==> config.mk <==
export PLATFORM = asap7
export DESIGN_NAME = ct_ifu_tage_upd_ctrl_flat
export DESIGN_NICKNAME = d
export VERILOG_FILES = /design/src/rtl/ct_ifu_tage_pkg.sv /design/src/rtl/ct_ifu_tage_upd_ctrl_if.sv /design/src/rtl/ct_ifu_tage_upd_fifo.sv /design/src/rtl/ct_ifu_tage_upd_ctrl.sv /design/src/flat_wrapper.sv
export SDC_FILE = /design/constraint.sdc
export NUM_CORES = 1
export LEC_CHECK = 0
export BUFFER_PORTS_ARGS = -buffer_cell BUFx2_ASAP7_75t_R
export CAP_MARGIN = 0
export CORE_UTILIZATION = 45
export CORNER = BC
export CTS_BUF_LIST = BUFx4_ASAP7_75t_R
export CTS_CLUSTER_DIAMETER = 10
export DETAILED_ROUTE_END_ITERATION = 12
export PLACE_DENSITY = 0.73
export SYNTH_ARGS = -nofsm -noshare
export SYNTH_HDL_FRONTEND = slang
export SYNTH_SLANG_ARGS = --single-unit
==> constraint.sdc <==
# times in ps, capacitances in fF
create_clock -name forever_cpuclk -period 303 [get_ports forever_cpuclk]
set_input_delay 15.15 -clock forever_cpuclk [delete_from_list [all_inputs] [get_ports forever_cpuclk]]
set_output_delay 15.15 -clock forever_cpuclk [all_outputs]
set_load 2 [all_outputs]
==> src/rtl/ct_ifu_tage_pkg.sv <==
// Shared TAGE prediction-array types: slot field layout, ctr/u limits, update request and sequencer encoding.
// Pure definitions; no timing or flow control here.
package ct_ifu_tage_pkg;

  localparam int IDX_W   = 10;
  localparam int TAG_W   = 11;
  localparam int SLOT_W  = 16;
  localparam int ENTRY_W = 64;

  localparam int CTR_MSB = 15;
  localparam int CTR_LSB = 13;
  localparam int U_MSB   = 12;
  localparam int U_LSB   = 11;
  localparam int TAG_MSB = 10;
  localparam int TAG_LSB = 0;

  localparam logic signed [2:0] CTR_MAX = 3'sb011;
  localparam logic signed [2:0] CTR_MIN = 3'sb100;
  localparam logic [1:0]        U_MAX   = 2'd3;

  typedef enum logic [1:0] {
    ST_IDLE = 2'd0,
    ST_RD   = 2'd1,
    ST_WAIT = 2'd2,
    ST_WR   = 2'd3
  } upd_state_e;

  typedef struct packed {
    logic [IDX_W-1:0] index;
    logic [1:0]       slot;
    logic             taken;
    logic             alloc;
    logic [TAG_W-1:0] tag;
    logic             u_inc;
    logic             u_dec;
  } upd_req_t;

  // New 16-bit slot contents from the old slot and one update request.
  function automatic logic [SLOT_W-1:0] slot_next(input logic [SLOT_W-1:0] old, input upd_req_t req);
    logic signed [2:0] ctr;
    logic [1:0]        u;
    logic [TAG_W-1:0]  tag;
    ctr = old[CTR_MSB:CTR_LSB];
    u   = old[U_MSB:U_LSB];
    tag = old[TAG_MSB:TAG_LSB];
    if (req.alloc) begin
      tag = req.tag;
      u   = 2'd0;
      ctr = req.taken ? 3'sb000 : 3'sb111;
    end else begin
      if (req.taken) begin
        if (ctr != CTR_MAX) ctr = ctr + 3'sd1;
      end else if (ctr != CTR_MIN) begin
        ctr = ctr - 3'sd1;
      end
      if (req.u_inc && !req.u_dec && (u != U_MAX)) u = u + 2'd1;
      else if (req.u_dec && !req.u_inc && (u != 2'd0)) u = u - 2'd1;
    end
    return {ctr, u, tag};
  endfunction

endpackage

==> src/rtl/ct_ifu_tage_upd_ctrl_if.sv <==
// Prediction read, update request and prediction-array port bundle.
// slave = update controller side, master = fetch/array environment side.
interface ct_ifu_tage_upd_ctrl_if;
  import ct_ifu_tage_pkg::*;

  logic                 tage_rd_vld;
  logic [IDX_W-1:0]     tage_rd_index;
  logic                 tage_rd_data_vld;
  logic [ENTRY_W-1:0]   tage_rd_data;

  logic                 upd_vld;
  logic                 upd_rdy;
  logic [IDX_W-1:0]     upd_index;
  logic [1:0]           upd_slot;
  logic                 upd_taken;
  logic                 upd_alloc;
  logic [TAG_W-1:0]     upd_tag;
  logic                 upd_u_inc;
  logic                 upd_u_dec;

  logic                 tage_pred_array_cen_b;
  logic                 tage_pred_array_gwen;
  logic [IDX_W-1:0]     tage_pred_array_index;
  logic [ENTRY_W-1:0]   tage_pred_array_din;
  logic [ENTRY_W-1:0]   tage_pred_bwen;
  logic                 tage_pred_array_clk_en;
  logic [ENTRY_W-1:0]   tage_pred_data_out;

  modport slave (
    input  tage_rd_vld, tage_rd_index, upd_vld, upd_index, upd_slot, upd_taken,
           upd_alloc, upd_tag, upd_u_inc, upd_u_dec, tage_pred_data_out,
    output tage_rd_data_vld, tage_rd_data, upd_rdy, tage_pred_array_cen_b,
           tage_pred_array_gwen, tage_pred_array_index, tage_pred_array_din,
           tage_pred_bwen, tage_pred_array_clk_en
  );

  modport master (
    output tage_rd_vld, tage_rd_index, upd_vld, upd_index, upd_slot, upd_taken,
           upd_alloc, upd_tag, upd_u_inc, upd_u_dec, tage_pred_data_out,
    input  tage_rd_data_vld, tage_rd_data, upd_rdy, tage_pred_array_cen_b,
           tage_pred_array_gwen, tage_pred_array_index, tage_pred_array_din,
           tage_pred_bwen, tage_pred_array_clk_en
  );

endinterface

==> src/rtl/ct_ifu_tage_upd_fifo.sv <==
// 2-entry in-order update request queue; head visible combinationally, push/pop take effect next edge.
// Pushes while full and pops while empty are ignored; the owner gates ready with o_full.
module ct_ifu_tage_upd_fifo
  import ct_ifu_tage_pkg::*;
(
  input  logic     i_clk,
  input  logic     i_rst,
  input  logic     i_push,
  input  upd_req_t i_push_dat,
  input  logic     i_pop,
  output upd_req_t o_head_dat,
  output logic     o_full,
  output logic     o_empty
);

  upd_req_t   r_mem [2];
  logic       r_wptr;
  logic       r_rptr;
  logic [1:0] r_cnt;
  logic       w_push;
  logic       w_pop;

  assign o_full     = (r_cnt == 2'd2);
  assign o_empty    = (r_cnt == 2'd0);
  assign w_push     = i_push && !o_full;
  assign w_pop      = i_pop && !o_empty;
  assign o_head_dat = r_mem[r_rptr];

  always_ff @(posedge i_clk or posedge i_rst) begin
    if (i_rst) begin
      r_wptr <= 1'b0;
      r_rptr <= 1'b0;
      r_cnt  <= 2'd0;
    end else begin
      if (w_push) r_wptr <= ~r_wptr;
      if (w_pop)  r_rptr <= ~r_rptr;
      r_cnt <= r_cnt + {1'b0, w_push} - {1'b0, w_pop};
    end
  end

  always_ff @(posedge i_clk) begin
    if (w_push) r_mem[r_wptr] <= i_push_dat;
  end

endmodule

==> src/rtl/ct_ifu_tage_upd_ctrl.sv <==
// TAGE update controller: queues updates and runs read-modify-write on the shared single-port array.
// RMW write lands 2 cycles after its read when unstalled; prediction reads always win the port; upd_rdy low when queue full.
module ct_ifu_tage_upd_ctrl
  import ct_ifu_tage_pkg::*;
(
  input  logic                   forever_cpuclk,
  input  logic                   cpurst,
  ct_ifu_tage_upd_ctrl_if.slave  bus
);

  upd_state_e         r_state;
  upd_state_e         w_state_nxt;
  logic [ENTRY_W-1:0] r_rdata;
  logic               r_rd_vld_d;
  logic               r_any_rd_d;

  upd_req_t           w_in_req;
  upd_req_t           w_head;
  logic               w_full;
  logic               w_empty;
  logic               w_push;
  logic               w_pop;
  logic               w_rmw_rd;
  logic [5:0]         w_slot_lsb;
  logic [ENTRY_W-1:0] w_din;
  logic [ENTRY_W-1:0] w_wmask;

  always_comb begin
    w_in_req.index = bus.upd_index;
    w_in_req.slot  = bus.upd_slot;
    w_in_req.taken = bus.upd_taken;
    w_in_req.alloc = bus.upd_alloc;
    w_in_req.tag   = bus.upd_tag;
    w_in_req.u_inc = bus.upd_u_inc;
    w_in_req.u_dec = bus.upd_u_dec;
  end

  assign bus.upd_rdy = !w_full;
  assign w_push      = bus.upd_vld && !w_full;
  // The sequencer only advances out of RD/WR when no prediction read owns the port.
  assign w_rmw_rd    = (r_state == ST_RD) && !bus.tage_rd_vld;
  assign w_pop       = (r_state == ST_WR) && !bus.tage_rd_vld;

  ct_ifu_tage_upd_fifo u_fifo (
    .i_clk      (forever_cpuclk),
    .i_rst      (cpurst),
    .i_push     (w_push),
    .i_push_dat (w_in_req),
    .i_pop      (w_pop),
    .o_head_dat (w_head),
    .o_full     (w_full),
    .o_empty    (w_empty)
  );

  always_ff @(posedge forever_cpuclk or posedge cpurst) begin
    if (cpurst) r_state <= ST_IDLE;
    else        r_state <= w_state_nxt;
  end

  always_comb begin
    w_state_nxt = r_state;
    case (r_state)
      ST_IDLE: if (!w_empty)          w_state_nxt = ST_RD;
      ST_RD:   if (!bus.tage_rd_vld)  w_state_nxt = ST_WAIT;
      ST_WAIT:                        w_state_nxt = ST_WR;
      ST_WR:   if (!bus.tage_rd_vld)  w_state_nxt = ST_IDLE;
      default:                        w_state_nxt = ST_IDLE;
    endcase
  end

  always_ff @(posedge forever_cpuclk or posedge cpurst) begin
    if (cpurst) begin
      r_rdata    <= '0;
      r_rd_vld_d <= 1'b0;
      r_any_rd_d <= 1'b0;
    end else begin
      if (r_state == ST_WAIT) r_rdata <= bus.tage_pred_data_out;
      r_rd_vld_d <= bus.tage_rd_vld;
      r_any_rd_d <= bus.tage_rd_vld || w_rmw_rd;
    end
  end

  assign bus.tage_rd_data_vld = r_rd_vld_d;
  assign bus.tage_rd_data     = bus.tage_pred_data_out;

  // Merge the modified slot into the latched entry; bwen keeps the other slots untouched anyway.
  always_comb begin
    w_slot_lsb = {w_head.slot, 4'b0000};
    w_din      = r_rdata;
    w_din[w_slot_lsb +: SLOT_W] = slot_next(r_rdata[w_slot_lsb +: SLOT_W], w_head);
    w_wmask    = ~({{(ENTRY_W-SLOT_W){1'b0}}, {SLOT_W{1'b1}}} << w_slot_lsb);
  end

  always_comb begin
    bus.tage_pred_array_cen_b  = 1'b1;
    bus.tage_pred_array_gwen   = 1'b1;
    bus.tage_pred_bwen         = '1;
    bus.tage_pred_array_index  = w_head.index;
    bus.tage_pred_array_din    = w_din;
    bus.tage_pred_array_clk_en = 1'b0;
    if (!cpurst) begin
      bus.tage_pred_array_clk_en = bus.tage_rd_vld || (r_state != ST_IDLE) || !w_empty || r_any_rd_d;
      if (bus.tage_rd_vld) begin
        bus.tage_pred_array_cen_b = 1'b0;
        bus.tage_pred_array_index = bus.tage_rd_index;
      end else if (r_state == ST_RD) begin
        bus.tage_pred_array_cen_b = 1'b0;
      end else if (r_state == ST_WR) begin
        bus.tage_pred_array_cen_b = 1'b0;
        bus.tage_pred_array_gwen  = 1'b0;
        bus.tage_pred_bwen        = w_wmask;
      end
    end
  end

endmodule

==> src/flat_wrapper.sv <==
// flat-port wrapper written by rule: the top's interface ports become plain ports
module ct_ifu_tage_upd_ctrl_flat import ct_ifu_tage_pkg::*;
  (forever_cpuclk, cpurst, bus_tage_rd_vld, bus_tage_rd_index, bus_upd_vld, bus_upd_index, bus_upd_slot, bus_upd_taken, bus_upd_alloc, bus_upd_tag, bus_upd_u_inc, bus_upd_u_dec, bus_tage_pred_data_out, bus_tage_rd_data_vld, bus_tage_rd_data, bus_upd_rdy, bus_tage_pred_array_cen_b, bus_tage_pred_array_gwen, bus_tage_pred_array_index, bus_tage_pred_array_din, bus_tage_pred_bwen, bus_tage_pred_array_clk_en);
  ct_ifu_tage_upd_ctrl_if bus_i ();
  input  logic forever_cpuclk;
  input  logic cpurst;
  input wire logic [$bits(bus_i.tage_rd_vld)-1:0] bus_tage_rd_vld;
  input wire logic [$bits(bus_i.tage_rd_index)-1:0] bus_tage_rd_index;
  input wire logic [$bits(bus_i.upd_vld)-1:0] bus_upd_vld;
  input wire logic [$bits(bus_i.upd_index)-1:0] bus_upd_index;
  input wire logic [$bits(bus_i.upd_slot)-1:0] bus_upd_slot;
  input wire logic [$bits(bus_i.upd_taken)-1:0] bus_upd_taken;
  input wire logic [$bits(bus_i.upd_alloc)-1:0] bus_upd_alloc;
  input wire logic [$bits(bus_i.upd_tag)-1:0] bus_upd_tag;
  input wire logic [$bits(bus_i.upd_u_inc)-1:0] bus_upd_u_inc;
  input wire logic [$bits(bus_i.upd_u_dec)-1:0] bus_upd_u_dec;
  input wire logic [$bits(bus_i.tage_pred_data_out)-1:0] bus_tage_pred_data_out;
  output wire logic [$bits(bus_i.tage_rd_data_vld)-1:0] bus_tage_rd_data_vld;
  output wire logic [$bits(bus_i.tage_rd_data)-1:0] bus_tage_rd_data;
  output wire logic [$bits(bus_i.upd_rdy)-1:0] bus_upd_rdy;
  output wire logic [$bits(bus_i.tage_pred_array_cen_b)-1:0] bus_tage_pred_array_cen_b;
  output wire logic [$bits(bus_i.tage_pred_array_gwen)-1:0] bus_tage_pred_array_gwen;
  output wire logic [$bits(bus_i.tage_pred_array_index)-1:0] bus_tage_pred_array_index;
  output wire logic [$bits(bus_i.tage_pred_array_din)-1:0] bus_tage_pred_array_din;
  output wire logic [$bits(bus_i.tage_pred_bwen)-1:0] bus_tage_pred_bwen;
  output wire logic [$bits(bus_i.tage_pred_array_clk_en)-1:0] bus_tage_pred_array_clk_en;
  assign bus_i.tage_rd_vld = bus_tage_rd_vld;
  assign bus_i.tage_rd_index = bus_tage_rd_index;
  assign bus_i.upd_vld = bus_upd_vld;
  assign bus_i.upd_index = bus_upd_index;
  assign bus_i.upd_slot = bus_upd_slot;
  assign bus_i.upd_taken = bus_upd_taken;
  assign bus_i.upd_alloc = bus_upd_alloc;
  assign bus_i.upd_tag = bus_upd_tag;
  assign bus_i.upd_u_inc = bus_upd_u_inc;
  assign bus_i.upd_u_dec = bus_upd_u_dec;
  assign bus_i.tage_pred_data_out = bus_tage_pred_data_out;
  assign bus_tage_rd_data_vld = bus_i.tage_rd_data_vld;
  assign bus_tage_rd_data = bus_i.tage_rd_data;
  assign bus_upd_rdy = bus_i.upd_rdy;
  assign bus_tage_pred_array_cen_b = bus_i.tage_pred_array_cen_b;
  assign bus_tage_pred_array_gwen = bus_i.tage_pred_array_gwen;
  assign bus_tage_pred_array_index = bus_i.tage_pred_array_index;
  assign bus_tage_pred_array_din = bus_i.tage_pred_array_din;
  assign bus_tage_pred_bwen = bus_i.tage_pred_bwen;
  assign bus_tage_pred_array_clk_en = bus_i.tage_pred_array_clk_en;
  ct_ifu_tage_upd_ctrl u_core (.forever_cpuclk(forever_cpuclk), .cpurst(cpurst), .bus(bus_i));
endmodule
# Word level (Yosys, flattened, before mapping)

Memories as Yosys holds them, arrays and structs flattened.
Cells that the tools add are included.

Bits in registers: 72
RAM bits: 54
Input bits: 105
Output and inout port bits: 207
Logic and storage cells: 85
Memories kept: 1

Add/subtract/negate cells: 7
Equality and inequality tests: 10
Shifts and indexed selects: 4
Muxes and demuxes: 30
Bitwise gates (word level): 3
Reductions and logical operators: 23

Memory list:

| name                | depth | width | rd ports | clocked after Yosys merged registers in | wr ports | line                       | source |
|---|---|---|---|---|---|---|---|
| u_core.u_fifo.r_mem | 2     | 27    | 1        | 0                                       | 1        | ct_ifu_tage_upd_fifo.sv:16 | `upd_req_t r_mem [2];` |

Operator list:

| kind                                                                    | count |
|---|---|
| 64-bit 2-to-1 mux                                                       | 4 |
| 64-bit bitwise mux                                                      | 1 |
| 64-bit inverter                                                         | 1 |
| 16-bit by 8-bit variable shift with 64-bit output, first input constant | 1 |
| 16-bit by 8-bit variable part select with 64-bit output                 | 1 |
| 64-bit by 7-bit variable part select with 16-bit output                 | 1 |
| 16-bit by 6-bit << shifter with 64-bit output, first input constant     | 1 |
| 10-bit 2-to-1 mux                                                       | 2 |
| 3-bit 2-to-1 mux                                                        | 5 |
| 2-bit 2-to-1 mux                                                        | 6 |
| 11-bit 2-to-1 mux                                                       | 1 |
| 1-bit 2-to-1 mux                                                        | 10 |
| 1-bit logical AND                                                       | 9 |
| 2-bit != test, second input constant                                    | 4 |
| 6-bit negation with 8-bit output                                        | 1 |
| 2-bit one-hot mux with 4 select lines                                   | 1 |
| 2-bit equality test, second input constant                              | 3 |
| 3-bit != test, second input constant                                    | 2 |
| 1-bit logical NOT                                                       | 5 |
| 2-bit logical NOT                                                       | 2 |
| 1-bit logical OR                                                        | 4 |
| 2-bit nonzero test                                                      | 2 |
| 3-bit by 2-bit adder with 3-bit output, second input constant           | 1 |
| 3-bit AND reduction                                                     | 1 |
| 7 further kinds                                                         | 8 |

# Longest topological paths before layout

Gate-level depths: netlist (run 1).
An unclocked memory read counts as a cell.

Depth in word-level cells: 9
Depth in mapped cells: 9
Gate-level depth less buffers: 7

# Hierarchy

Synthesis (run 1) repeated with hierarchy kept, for this count alone.

Cell total of the unflattened synthesis: 963
Area, all modules: 117.661 um^2

Modules (own cells, without submodules):

| module               | instances | cells each | area an instance (um^2) | seq. area each (um^2) |
|---|---|---|---|---|
| ct_ifu_tage_upd_ctrl | 1         | 672        | 79.169                  | 25.777 |
| ct_ifu_tage_upd_fifo | 1         | 291        | 38.491                  | 17.263 |

# Worst setup path before layout (run 1)

OpenSTA, ideal clock, no wires.

Path kind: input to output
Start: input port cpurst
End: output port bus_tage_pred_array_index[0]
Arrival: 269.9 ps
Data required time: 287.8 ps
Slack: 18.0 ps
Cell stages on the path: 4
Path buffers: 0
Cell sequence: INVx1 -> NAND2x1 -> OA211x2 -> AO21x1

Word-level cells in the longest chain between the ends: 1

Ends and longest elaborated chain:

| item               | line                        | source |
|---|---|---|
| start: declaration | flat_wrapper.sv:6           | `input logic cpurst;` |
| 10-bit 2-to-1 mux  | ct_ifu_tage_upd_ctrl.sv:101 | `if (!cpurst) begin` |
| end: declaration   | flat_wrapper.sv:23          | `output wire logic [$bits(bus_i.tage_pred_array_index)-1:0] bus_tage_pred_array_index;` |

No other way between the ends.

# Worst setup path after layout (run 1)

Start: register u_core.u_fifo.r_rptr
End: output port bus_tage_pred_array_din[46]

Word-level cells in the longest chain between the ends: 9
Elaborated cells between the ends (all ways): 29
Those cells by class: 5 x add/sub; 3 x eq/ne; 3 x shift; 10 x mux; 7 x reduce/logical; 1 x memory

Ends and longest elaborated chain:

| item                                                                                | line                       | source |
|---|---|---|
| start: declaration                                                                  | ct_ifu_tage_upd_fifo.sv:18 | `logic r_rptr;` |
| start signal: assignment                                                            | ct_ifu_tage_upd_fifo.sv:36 | `if (w_pop) r_rptr <= ~r_rptr;` |
| memory read 2 x 27 bit *                                                            | --                         |  |
| branches (longest 7 deep; another with 3-bit by 2-bit subtractor with 3-bit output) | --                         |  |
| 64-bit bitwise mux *                                                                | ct_ifu_tage_upd_ctrl.sv:90 | `w_din[w_slot_lsb +: SLOT_W] = slot_next(r_rdata[w_slot_lsb +: SLOT_W], w_head);` |
| end: declaration                                                                    | flat_wrapper.sv:24         | `output wire logic [$bits(bus_i.tage_pred_array_din)-1:0] bus_tage_pred_array_din;` |

Mark *: on every way between the ends.

==> results of run 1 <==
## worst paths after layout
kind                                      start                          end  slack (ps)  cells past startpoint
min in group asynchronous                cpurst         u_core.u_fifo.r_wptr          10                      5
min reg2reg                u_core.u_fifo.r_wptr         u_core.u_fifo.r_wptr          49                      3
max                        u_core.u_fifo.r_rptr  bus_tage_pred_array_din[46]          -2                     10
min                            bus_upd_index[3]   u_core.u_fifo.r_mem[1][20]           7                      5
max in group asynchronous                cpurst           u_core.r_rdata[15]         227                      5
max reg2reg                   u_core.r_state[1]           u_core.r_rdata[58]          71                      6
## flip-flops by register name, summed over array words and instances (netlist names)
signal / cells
u_core.u_fifo.r_rptr: 1
u_core.u_fifo.r_mem: 54
u_core.bus.tage_rd_data_vld: 1
u_core.u_fifo.r_cnt: 2
u_core.r_state: 2
u_core.r_any_rd_d: 1
u_core.u_fifo.r_wptr: 1
u_core.r_rdata: 64
## cell type report
type / count / share of cell area [%]
Timing Repair Buffer: 664 / 31.2
Inverter: 24 / 0.673
Multi-Input combinational cell: 575 / 35.4
Sequential cell: 126 / 26.5
Clock inverter: 15 / 1.13
Clock buffer: 17 / 1.07
Tie cell: 72 / 1.94
Tap cell: 116 / 2.08
## critical path, delay by kind of cell, from the launching register on
family | cells | cell delay (ps)
compound gates | 5 | 97
buf+inv | 3 | 53
flops | 1 | 44
simple gates | 2 | 37
## power by group through the flow
stage | Clock, uW | Sequential [uW] | Combinational (uW)
2_1_floorplan | 0 | 1430 | 3200
3_3_place_gp | 0 | 1510 | 3890
3_5_place_dp | 0 | 1510 | 3910
4_1_cts | 454 | 1480 | 4400
5_1_grt | 474 | 1510 | 4830
6_report | 453 | 1490 | 4670
## cell usage after synthesis (all sizes together)
cell,n
BUF,185
AO21,111
AND2,110
NAND2,84
DFFASRHQN,72
OA21,70
AOI21,69
NOR2,63
DFFHQN,54
INV,24
OA211,21
OA222,11
AO211,7
AND3,6
OR3,5
OAI21,4
AO221,3
AO32,3
AND4,2
XNOR2,2
AO31,1
AOI211,1
OAI22,1
OR2,1
TIEHI,1
## what timing repair did
item,in CTS,in global routing
setup buffers,15,6
resized for setup,34,56
pin swaps,8,6
hold endpoints to repair,135,22
cloned,1,2
hold buffers,261,49
setup endpoints to repair,64,64
## layer usage
layer	GRT usage, %	wire [um]	vias up
M3	23.4	1570	781
M2	27.6	1220	5514
M6	0	0	0
M5	3.14	135	0
M1	-	-	3993
M4	3.55	372	172
M7	0	0	-
## through the flow
stage | utilization [%] | TNS [ps] | cell area [sq um] | total power (uW) | setup WS [ps]
detailed placement | 53.0 | 0 | 132 | 5410 | 20.0
global placement | 53.0 | 0 | 132 | 5400 | 23.3
finish | 65.1 | -2.77 | 162 | 6610 | -2.38
floorplan | - | 0 | 118 | 4630 | 18.0
global route | 65.1 | -202 | 162 | 6810 | -10.7
CTS | 63.0 | -0.300 | 157 | 6340 | -0.262
## logic make-up (layout without fill, tap and decap cells)
kind of cell | count (synthesis) | in the layout | synth area share, %
XOR/XNOR | 2 | 2 | 0.279
flip-flops | 126 | 126 | 37.5
AND/OR/NAND/NOR | 271 | 271 | 20.7
AO/OA/AOI/OAI | 302 | 302 | 28.5
other | 1 | 72 | 0.0381
buffers and inverters | 209 | 720 | 13.0
==> results.tsv, run 1 <==
metric	value	unit
minimum clock period	305	ps
io pins	312	
CP Capture Type	primary output	
Rows	58	
clock sink total	126	
post-route ant nets	0	
hold_ws	6.59	ps
share of cells above drive strength 1	63.0	%
Residual DRC	0	
Slew Viols, Final	0	
H-Tree Depth	4	
Avg WL per Cell	2.05	um
placed cells	1243	
area of the multi-input gates	57.5	sq um
synth warn	1	
DR vias	10500	
CP max stage cell	DFFASRHQNx1	
cell-internal power	3780	uW
Yosys top cell area share	23.8	%
ranking of synthesized cells by area	DFFASRHQNx1 24%, DFFHQNx1 14%, BUFx2 11%, AND2x2 8.4%, AO21x1 8.3%	
PD cells	40700	nW/um^2
Final Setup Violations	3	
Worst-Margin Slew	167	ps
period utilisation layout	101	%
maximum VDD drop	0.0136	V
first-pass iteration count of the detailed router	4	
Clock Tree Buf Depth	2	
Layout Cells excl Fill	1609	
routability cong.	0.619	
final net count	1585	
Tot GR Track Use	11.8	%
clock share of power	6.9	%
Avg Cell Area, Syn	0.126	sq um
most frequent cells in the layout	573 x BUFx2, 106 x AND2x2, 98 x AO21x1, 79 x NAND2x1, 75 x BUFx3	
Die ar.	323	sq um
Worst setup SP type	register	
largest area contributor in the netlist	DFFASRHQNx1	
net switching fraction of the power	42.9	%
Worst Path Required	288	ps
Initial Utilization	46.1	%
Horiz. Die Dim	18.0	um
Seq pwr share	22.6	%
DRT iter0 DRCs	298	
number of CTS-inserted buffers	17	
final worst slack	-2.38	ps
vias in the first global route	9556	
worst clock skew	4.47	ps
Max Cap Viol	0	
clk root buf	BUFx4	
unrepaired setup endpoints after global routing	yes	
CP max stage delay	44	ps
Clock Latency Late Sink	56	ps
critical path cell sequence	BUFx6f -> NAND2x2 -> BUFx6f -> OA211x2 -> AO211x2 -> AND4x1 -> AO21x1 -> AO211x2 -> AOI21x1 -> BUFx3	
first-pass GRT wire length	4880	um
FF+latch count, synth	126	
register area share after synthesis	37.5	%
part of the power in combinational logic	70.6	%
Detail Placement HPWL	2340	um
clock slew at reported path FFs	21	ps
post-synthesis cell area	115	sq um
port buffer count	311	
P_sw	2840	uW
status	complete, but fails checks	
Fillers	1277	
Overflow after GRT	0	
Ant. Diodes	0	
critical setup path kind	register to primary output	
most common cell after layout, fill and taps aside	BUFx2	
hold crit path type	primary input to register	
core area	249	sq um
CTS tree	built	
Pleak	0.0965	uW
maximum fanout along the worst path	11	
relative slew slack	47.9	%
failing checks	negative setup slack	
register area	43.0	sq um
Arr. time, crit path	290	ps
largest net degree at the start of global routing	63	
Cells after Synth	911	
Distinct cells, synth	31	
Die H	18.0	um
vias per cell	6.50	
total wire length	3300	um
fmax	3270	MHz
Layout Area Growth over Synthesis	41.3	%
final count of hold timing violations	0	
Note: power is estimated with default switching activity, not from simulation.
==> run 2, diff against run 1 <==
--- a/config.mk
+++ b/config.mk
@@ -13,6 +13,7 @@
 export CTS_CLUSTER_DIAMETER = 10
 export DETAILED_ROUTE_END_ITERATION = 12
 export PLACE_DENSITY = 0.73
+export REMOVE_ABC_BUFFERS = 1
 export SYNTH_ARGS = -nofsm -noshare
 export SYNTH_HDL_FRONTEND = slang
 export SYNTH_SLANG_ARGS = --single-unit
==> constraint.sdc (replaced) <==
# times in ps, capacitances in fF
create_clock -name forever_cpuclk -period 310 [get_ports forever_cpuclk]
set_input_delay 15.5 -clock forever_cpuclk [delete_from_list [all_inputs] [get_ports forever_cpuclk]]
set_output_delay 15.5 -clock forever_cpuclk [all_outputs]
set_load 2 [all_outputs]
==> run 2 against run 1 <==
The flow now finishes without violations. Worst hold slack worse by 2.7 ps. Sequential cell count unchanged. Core utilization up 0.18 points. Largest power group unchanged.
==> results.tsv, run 2 (synthesis results as in run 1) <==
metric	value	unit	change
PD cells	39400	nW/um^2	-3.2%
unrepaired setup endpoints after global routing	yes		
clk root buf	BUFx4		
Residual DRC	0		unchanged
first-pass iteration count of the detailed router	4		unchanged
Overflow after GRT	0		unchanged
CP Capture Type	primary output		
Die ar.	323	sq um	unchanged
routability cong.	0.555		-10%
DRT iter0 DRCs	151		-49%
Worst Path Required	295	ps	+7 ps
total wire length	3280	um	-0.52%
Pwr Total	6420	uW	-3.0%
max reg flops	64		unchanged
Worst-Margin Slew	181	ps	+14.7 ps
vias in the first global route	9828		+2.8%
Final Setup Violations	0		-3
Detail Placement HPWL	2200	um	-5.8%
hold crit path type	primary input to async pin		
Avg WL per Cell	2.05	um	about the same
relative slew slack	43.3	%	-4.6 points
clock slew at reported path FFs	20	ps	about the same
Clock Tree Buf Depth	2		unchanged
Ant. Diodes	0		unchanged
Max Cap Viol	0		unchanged
flop2flop setup slack	72	ps	+2 ps
Pleak	0.0963	uW	-0.20%
port buffer count	311		unchanged
vias per cell	6.50		about the same
Die H	18.0	um	unchanged
fmax	3240	MHz	
Largest regs	u_core.r_rdata: 64 flops, u_core.u_fifo.r_mem: 54 flops		
hold_ws	3.93	ps	-2.66 ps
Worst setup SP type	register		
H-Tree Depth	4		unchanged
critical setup path kind	register to primary output		
DR vias	10400		-0.47%
final count of hold timing violations	0		unchanged
core area	249	sq um	unchanged
status	complete, no violations		
Clock Latency Late Sink	57	ps	about the same
Horiz. Die Dim	18.0	um	unchanged
maximum fanout along the worst path	6		-5
Tot GR Track Use	11.9	%	+0.15 points
Rows	58		unchanged
io pins	312		unchanged
R2R depth	7		+1
worst clock skew	4.08	ps	-0.396 ps
maximum VDD drop	0.0223	V	+64%
period utilisation layout	99.5	%	
Arr. time, crit path	293	ps	+3 ps
most common cell after layout, fill and taps aside	BUFx2		
post-route ant nets	0		unchanged
Setup TNS	0	ps	+2.77 ps
final net count	1578		-0.44%
largest net degree at the start of global routing	66		+4.8%
number of CTS-inserted buffers	17		unchanged
Layout Area Growth over Synthesis	41.7	%	
share of cells above drive strength 1	63.0	%	about the same
CTS tree	built		
Initial Utilization	46.1	%	unchanged
clock sink total	126		unchanged
Slew Viols, Final	0		unchanged
Top reg by flops	u_core.r_rdata		
minimum clock period	309	ps	
first-pass GRT wire length	4930	um	+1.0%
most frequent cells in the layout	571 x BUFx2, 103 x AND2x2, 97 x AO21x1, 79 x NAND2x1, 73 x BUFx3		
run 2: repair_timing:
action	CTS	global route
hold buffers	258	52
setup buffers	10	3
hold endpoints to repair	132	21
cloned	0	1
gates resized for setup	10	76
pin swaps	3	15
setup endpoints to repair	96	64
run 2: through the flow:
stage	util, %	cell area (sq um)	instances	setup slack [ps]
CTS	63.0	157	1546	-0.335
global route	65.3	163	1602	-9.99
detailed placement	53.1	132	1246	27.0
finish	65.3	163	1602	1.40
global placement	53.1	132	1246	33.0
floorplan	-	104	797	-122
run 2: final cells by class:
cell class | count | area, sq um
Multi-Input combinational cell | 575 | 57.7
Tap cell | 116 | 3.38
Fill cell | 1271 | 86.6
Timing Repair Buffer | 657 | 49.9
Tie cell | 72 | 3.15
Clock inverter | 15 | 2.81
Sequential cell | 126 | 43.0
Clock buffer | 17 | 1.74
Inverter | 24 | 1.09
run 2: power by group:
part	switching [uW]	internal, uW	leakage [uW]
clock	294	170	0.00254
sequential	295	1140	0.0172
combinational	2160	2360	0.0766
total	2750	3670	0.0963
run 2: metal layers:
metal	routed length (um)	vias up	global-route usage, %
M1	-	3979	-
M2	1060	5505	24.7
M3	1630	770	24.3
M4	455	157	5.95
M5	134	0	3.56
M6	0	0	0
M7	0	-	0
run 2: path summary, 6_finish.rpt:
check | startpoint | endpoint
min in group forever_cpuclk | bus_tage_pred_data_out[6] | u_core.r_rdata[6]
min | cpurst | u_core.r_state[1]
max in group asynchronous | cpurst | u_core.r_rdata[15]
max | u_core.u_fifo.r_rptr | bus_tage_pred_array_din[27]
min reg2reg | u_core.u_fifo.r_mem[0][2] | u_core.u_fifo.r_mem[0][2]
max reg2reg | u_core.u_fifo.r_cnt[1] | u_core.u_fifo.r_mem[0][15]
run 2: worst max-delay path, stage by stage, from the launching register on:
cell and delay [ps]:
DFFASRHQNx1 48, BUFx6f 19, NAND2x2 10, OAI21x1 23
BUFx6f 22, AO211x2 20, OA21x2 14, AO21x1 15
AO221x2 33, AOI21x1 13, BUFx3 17
==> run 3, diff against run 2 <==
--- a/config.mk
+++ b/config.mk
@@ -7,12 +7,13 @@
 export LEC_CHECK = 0
 export BUFFER_PORTS_ARGS = -buffer_cell BUFx2_ASAP7_75t_R
 export CAP_MARGIN = 0
-export CORE_UTILIZATION = 45
+export CELL_PAD_IN_SITES_DETAIL_PLACEMENT = 1
+export CELL_PAD_IN_SITES_GLOBAL_PLACEMENT = 1
+export CORE_UTILIZATION = 40
 export CORNER = BC
 export CTS_BUF_LIST = BUFx4_ASAP7_75t_R
-export CTS_CLUSTER_DIAMETER = 10
 export DETAILED_ROUTE_END_ITERATION = 12
-export PLACE_DENSITY = 0.73
+export PLACE_DENSITY_LB_ADDON = 0.1
 export REMOVE_ABC_BUFFERS = 1
 export SYNTH_ARGS = -nofsm -noshare
 export SYNTH_HDL_FRONTEND = slang
==> run 3 against run 2 <==
Core utilization decreased by 7.8 points. Clock skew increased by 0.15 ps. Global-route usage decreased by 0.35 points. Total power decreased by 0.29%. Critical path depth unchanged. Worst hold slack got worse by 1.4 ps. Non-clock buffer count increased by 6. Wire length increased by 8.7%. Worst setup slack got worse by 0.83 ps. Die area increased by 11%. Sequential cell count unchanged. Highest routed layer unchanged.
==> results.tsv, run 3 (synthesis results as in run 1) <==
metric	value	unit	change
Largest regs	u_core.r_rdata: 64 flops, u_core.u_fifo.r_mem: 54 flops		
flop2flop setup slack	71	ps	-2 ps
critical path's top delay family	compound AO/OA/AOI/OAI gates		
period utilisation layout	99.8	%	+0.27 points
H-Tree Depth	4		unchanged
Worst setup SP type	register		
Buf/Inv on CP	3		unchanged
Final Setup Violations	0		unchanged
Pwr Total	6400	uW	-0.29%
Avg WL per Cell	2.21	um	+7.7%
most common cell after layout, fill and taps aside	BUFx2		
number of CTS-inserted buffers	17		unchanged
io pins	312		unchanged
most frequent cells in the layout	589 x BUFx2, 106 x AND2x2, 99 x AO21x1, 79 x NAND2x1		
Pleak	0.0966	uW	+0.25%
routability cong.	0.566		+1.8%
post-route ant nets	0		unchanged
Initial Utilization	40.6	%	-5.5 points
hold crit path type	primary input to async pin		
Horiz. Die Dim	18.9	um	+5.4%
Clock Latency Late Sink	56	ps	about the same
hold_ws	2.50	ps	-1.43 ps
Residual DRC	0		unchanged
largest net degree at the start of global routing	74		+12%
clock sink total	126		unchanged
first-pass iteration count of the detailed router	4		unchanged
DRT iter0 DRCs	193		+28%
CP max stage delay	44	ps	-4 ps
unrepaired setup endpoints after global routing	yes		
PD cells	39400	nW/um^2	about the same
CTS tree	built		
vias in the first global route	9974		+1.5%
R2R depth	7		unchanged
first-pass GRT wire length	5300	um	+7.5%
Die ar.	359	sq um	+11%
Die H	18.9	um	+5.4%
maximum fanout along the worst path	8		+2
final worst slack	0.563	ps	-0.834 ps
total wire length	3570	um	+8.7%
Setup TNS	0	ps	unchanged
CP max stage cell	DFFASRHQNx1		
status	complete, no violations		
relative slew slack	43.4	%	+0.083 points
Clock Tree Buf Depth	2		unchanged
Layout Area Growth over Synthesis	41.4	%	
Fillers	2316		+82%
CP Capture Type	primary output		
Max Cap Viol	0		unchanged
minimum clock period	309	ps	+0.834 ps
Overflow after GRT	0		unchanged
Tot GR Track Use	11.6	%	-0.35 points
clk root buf	BUFx4		
max reg flops	64		unchanged
fmax	3230	MHz	-0.27%
pre-CTS setup slack	23.7	ps	-3.23 ps
Detail Placement HPWL	2330	um	+5.8%
core area	283	sq um	+13%
worst clock skew	4.23	ps	+0.155 ps
Arr. time, crit path	294	ps	about the same
final net count	1584		+0.38%
Rows	62		+6.9%
vias per cell	6.42		-1.2%
critical setup path kind	register to primary output		
r2r startpoint	u_core.u_fifo.r_cnt[1]		
critical path cell sequence	BUFx6f -> AND2x4 -> AOI21x1 -> BUFx3 -> AOI211x1 -> AO21x2 -> OA21x2 -> AO221x2 -> AOI21x1 -> BUFx3		
Finished Core Util	57.4	%	-7.8 points
Ant. Diodes	0		unchanged
CP Depth	10		unchanged
final count of hold timing violations	0		unchanged
Top reg by flops	u_core.r_rdata		
port buffer count	311		unchanged
reg-to-reg critical path endpoint	u_core.u_fifo.r_mem[0][14]		
maximum VDD drop	0.00978	V	-56%
DR vias	10400		-0.29%
clock slew at reported path FFs	19	ps	-2 ps
Worst-Margin Slew	181	ps	-0.267 ps
share of cells above drive strength 1	63.1	%	+0.082 points
Worst Path Required	295	ps	about the same
Slew Viols, Final	0		unchanged
==> run 3: where the power goes <==
group / total [uW] / leakage (uW) / internal, uW / switching, uW
registers: 1430 / 0.0172 / 1140 / 294
logic: 4530 / 0.0771 / 2350 / 2180
clock network: 434 / 0.00228 / 161 / 273
==> run 3: worst max-delay path by stage <==
| stage | start | to | slack, ps |
|---|---|---|---|
| 5_1_grt | u_core.u_fifo.r_rptr | bus_tage_pred_array_din[13] | -10 |
| 4_1_cts | u_core.u_fifo.r_rptr | bus_tage_pred_array_din[13] | -1 |
| 6_report | u_core.u_fifo.r_rptr | bus_tage_pred_array_din[13] | 0.6 |
| 3_3_place_gp | u_core.u_fifo.r_rptr | bus_tage_pred_array_din[36] | 31 |
| 2_1_floorplan | u_core.r_state[0] | u_core.r_rdata[0] | -122 |
| 3_5_place_dp | u_core.u_fifo.r_rptr | bus_tage_pred_array_din[36] | 24 |
==> run 3: timing repair <==
item	4_1_cts	5_1_grt
setup endpoints to repair	87	64
pin swaps	10	11
cloned	1	2
endpoints found under the hold margin	186	47
hold buffers	261	48
setup buffers	11	6
resized for setup	36	37
==> run 3: layout make-up <==
| type | instances | area, sq um | share of cell area (%) |
|---|---|---|---|
| multi-input cells | 575 | 57.5 | 35.4 |
| well taps | 124 | 3.62 | 2.23 |
| flip-flops and latches | 126 | 43.0 | 26.5 |
| tie cells | 72 | 3.15 | 1.94 |
| inverters | 24 | 1.14 | 0.700 |
| clock buffers | 17 | 1.74 | 1.07 |
| clock inverters | 15 | 1.74 | 1.07 |
| repair buffers | 663 | 50.5 | 31.1 |
==> run 3: worst reg2reg max path: cells and delay by family (launching register included) <==
family | cells | stage delay (ps)
DFF | 1 | 57
buffers and inverters | 3 | 68
AOI/OAI and AO/OA | 1 | 18
and+or+nand+nor | 3 | 93
==> run 3: routing by layer <==
metal	vias to the layer above	track usage, %	wire (um)
M5	0	3.65	170
M3	649	24.0	1750
M6	0	0	0
M4	204	3.54	312
M7	-	0	0
M1	3991	-	-
M2	5537	25.2	1330
==> run 3: stage by stage <==
step,instances,area (sq um)
global route,1616,162
detailed placement,1255,133
finish,1616,162
global placement,1255,133
CTS,1560,158
floorplan,797,104
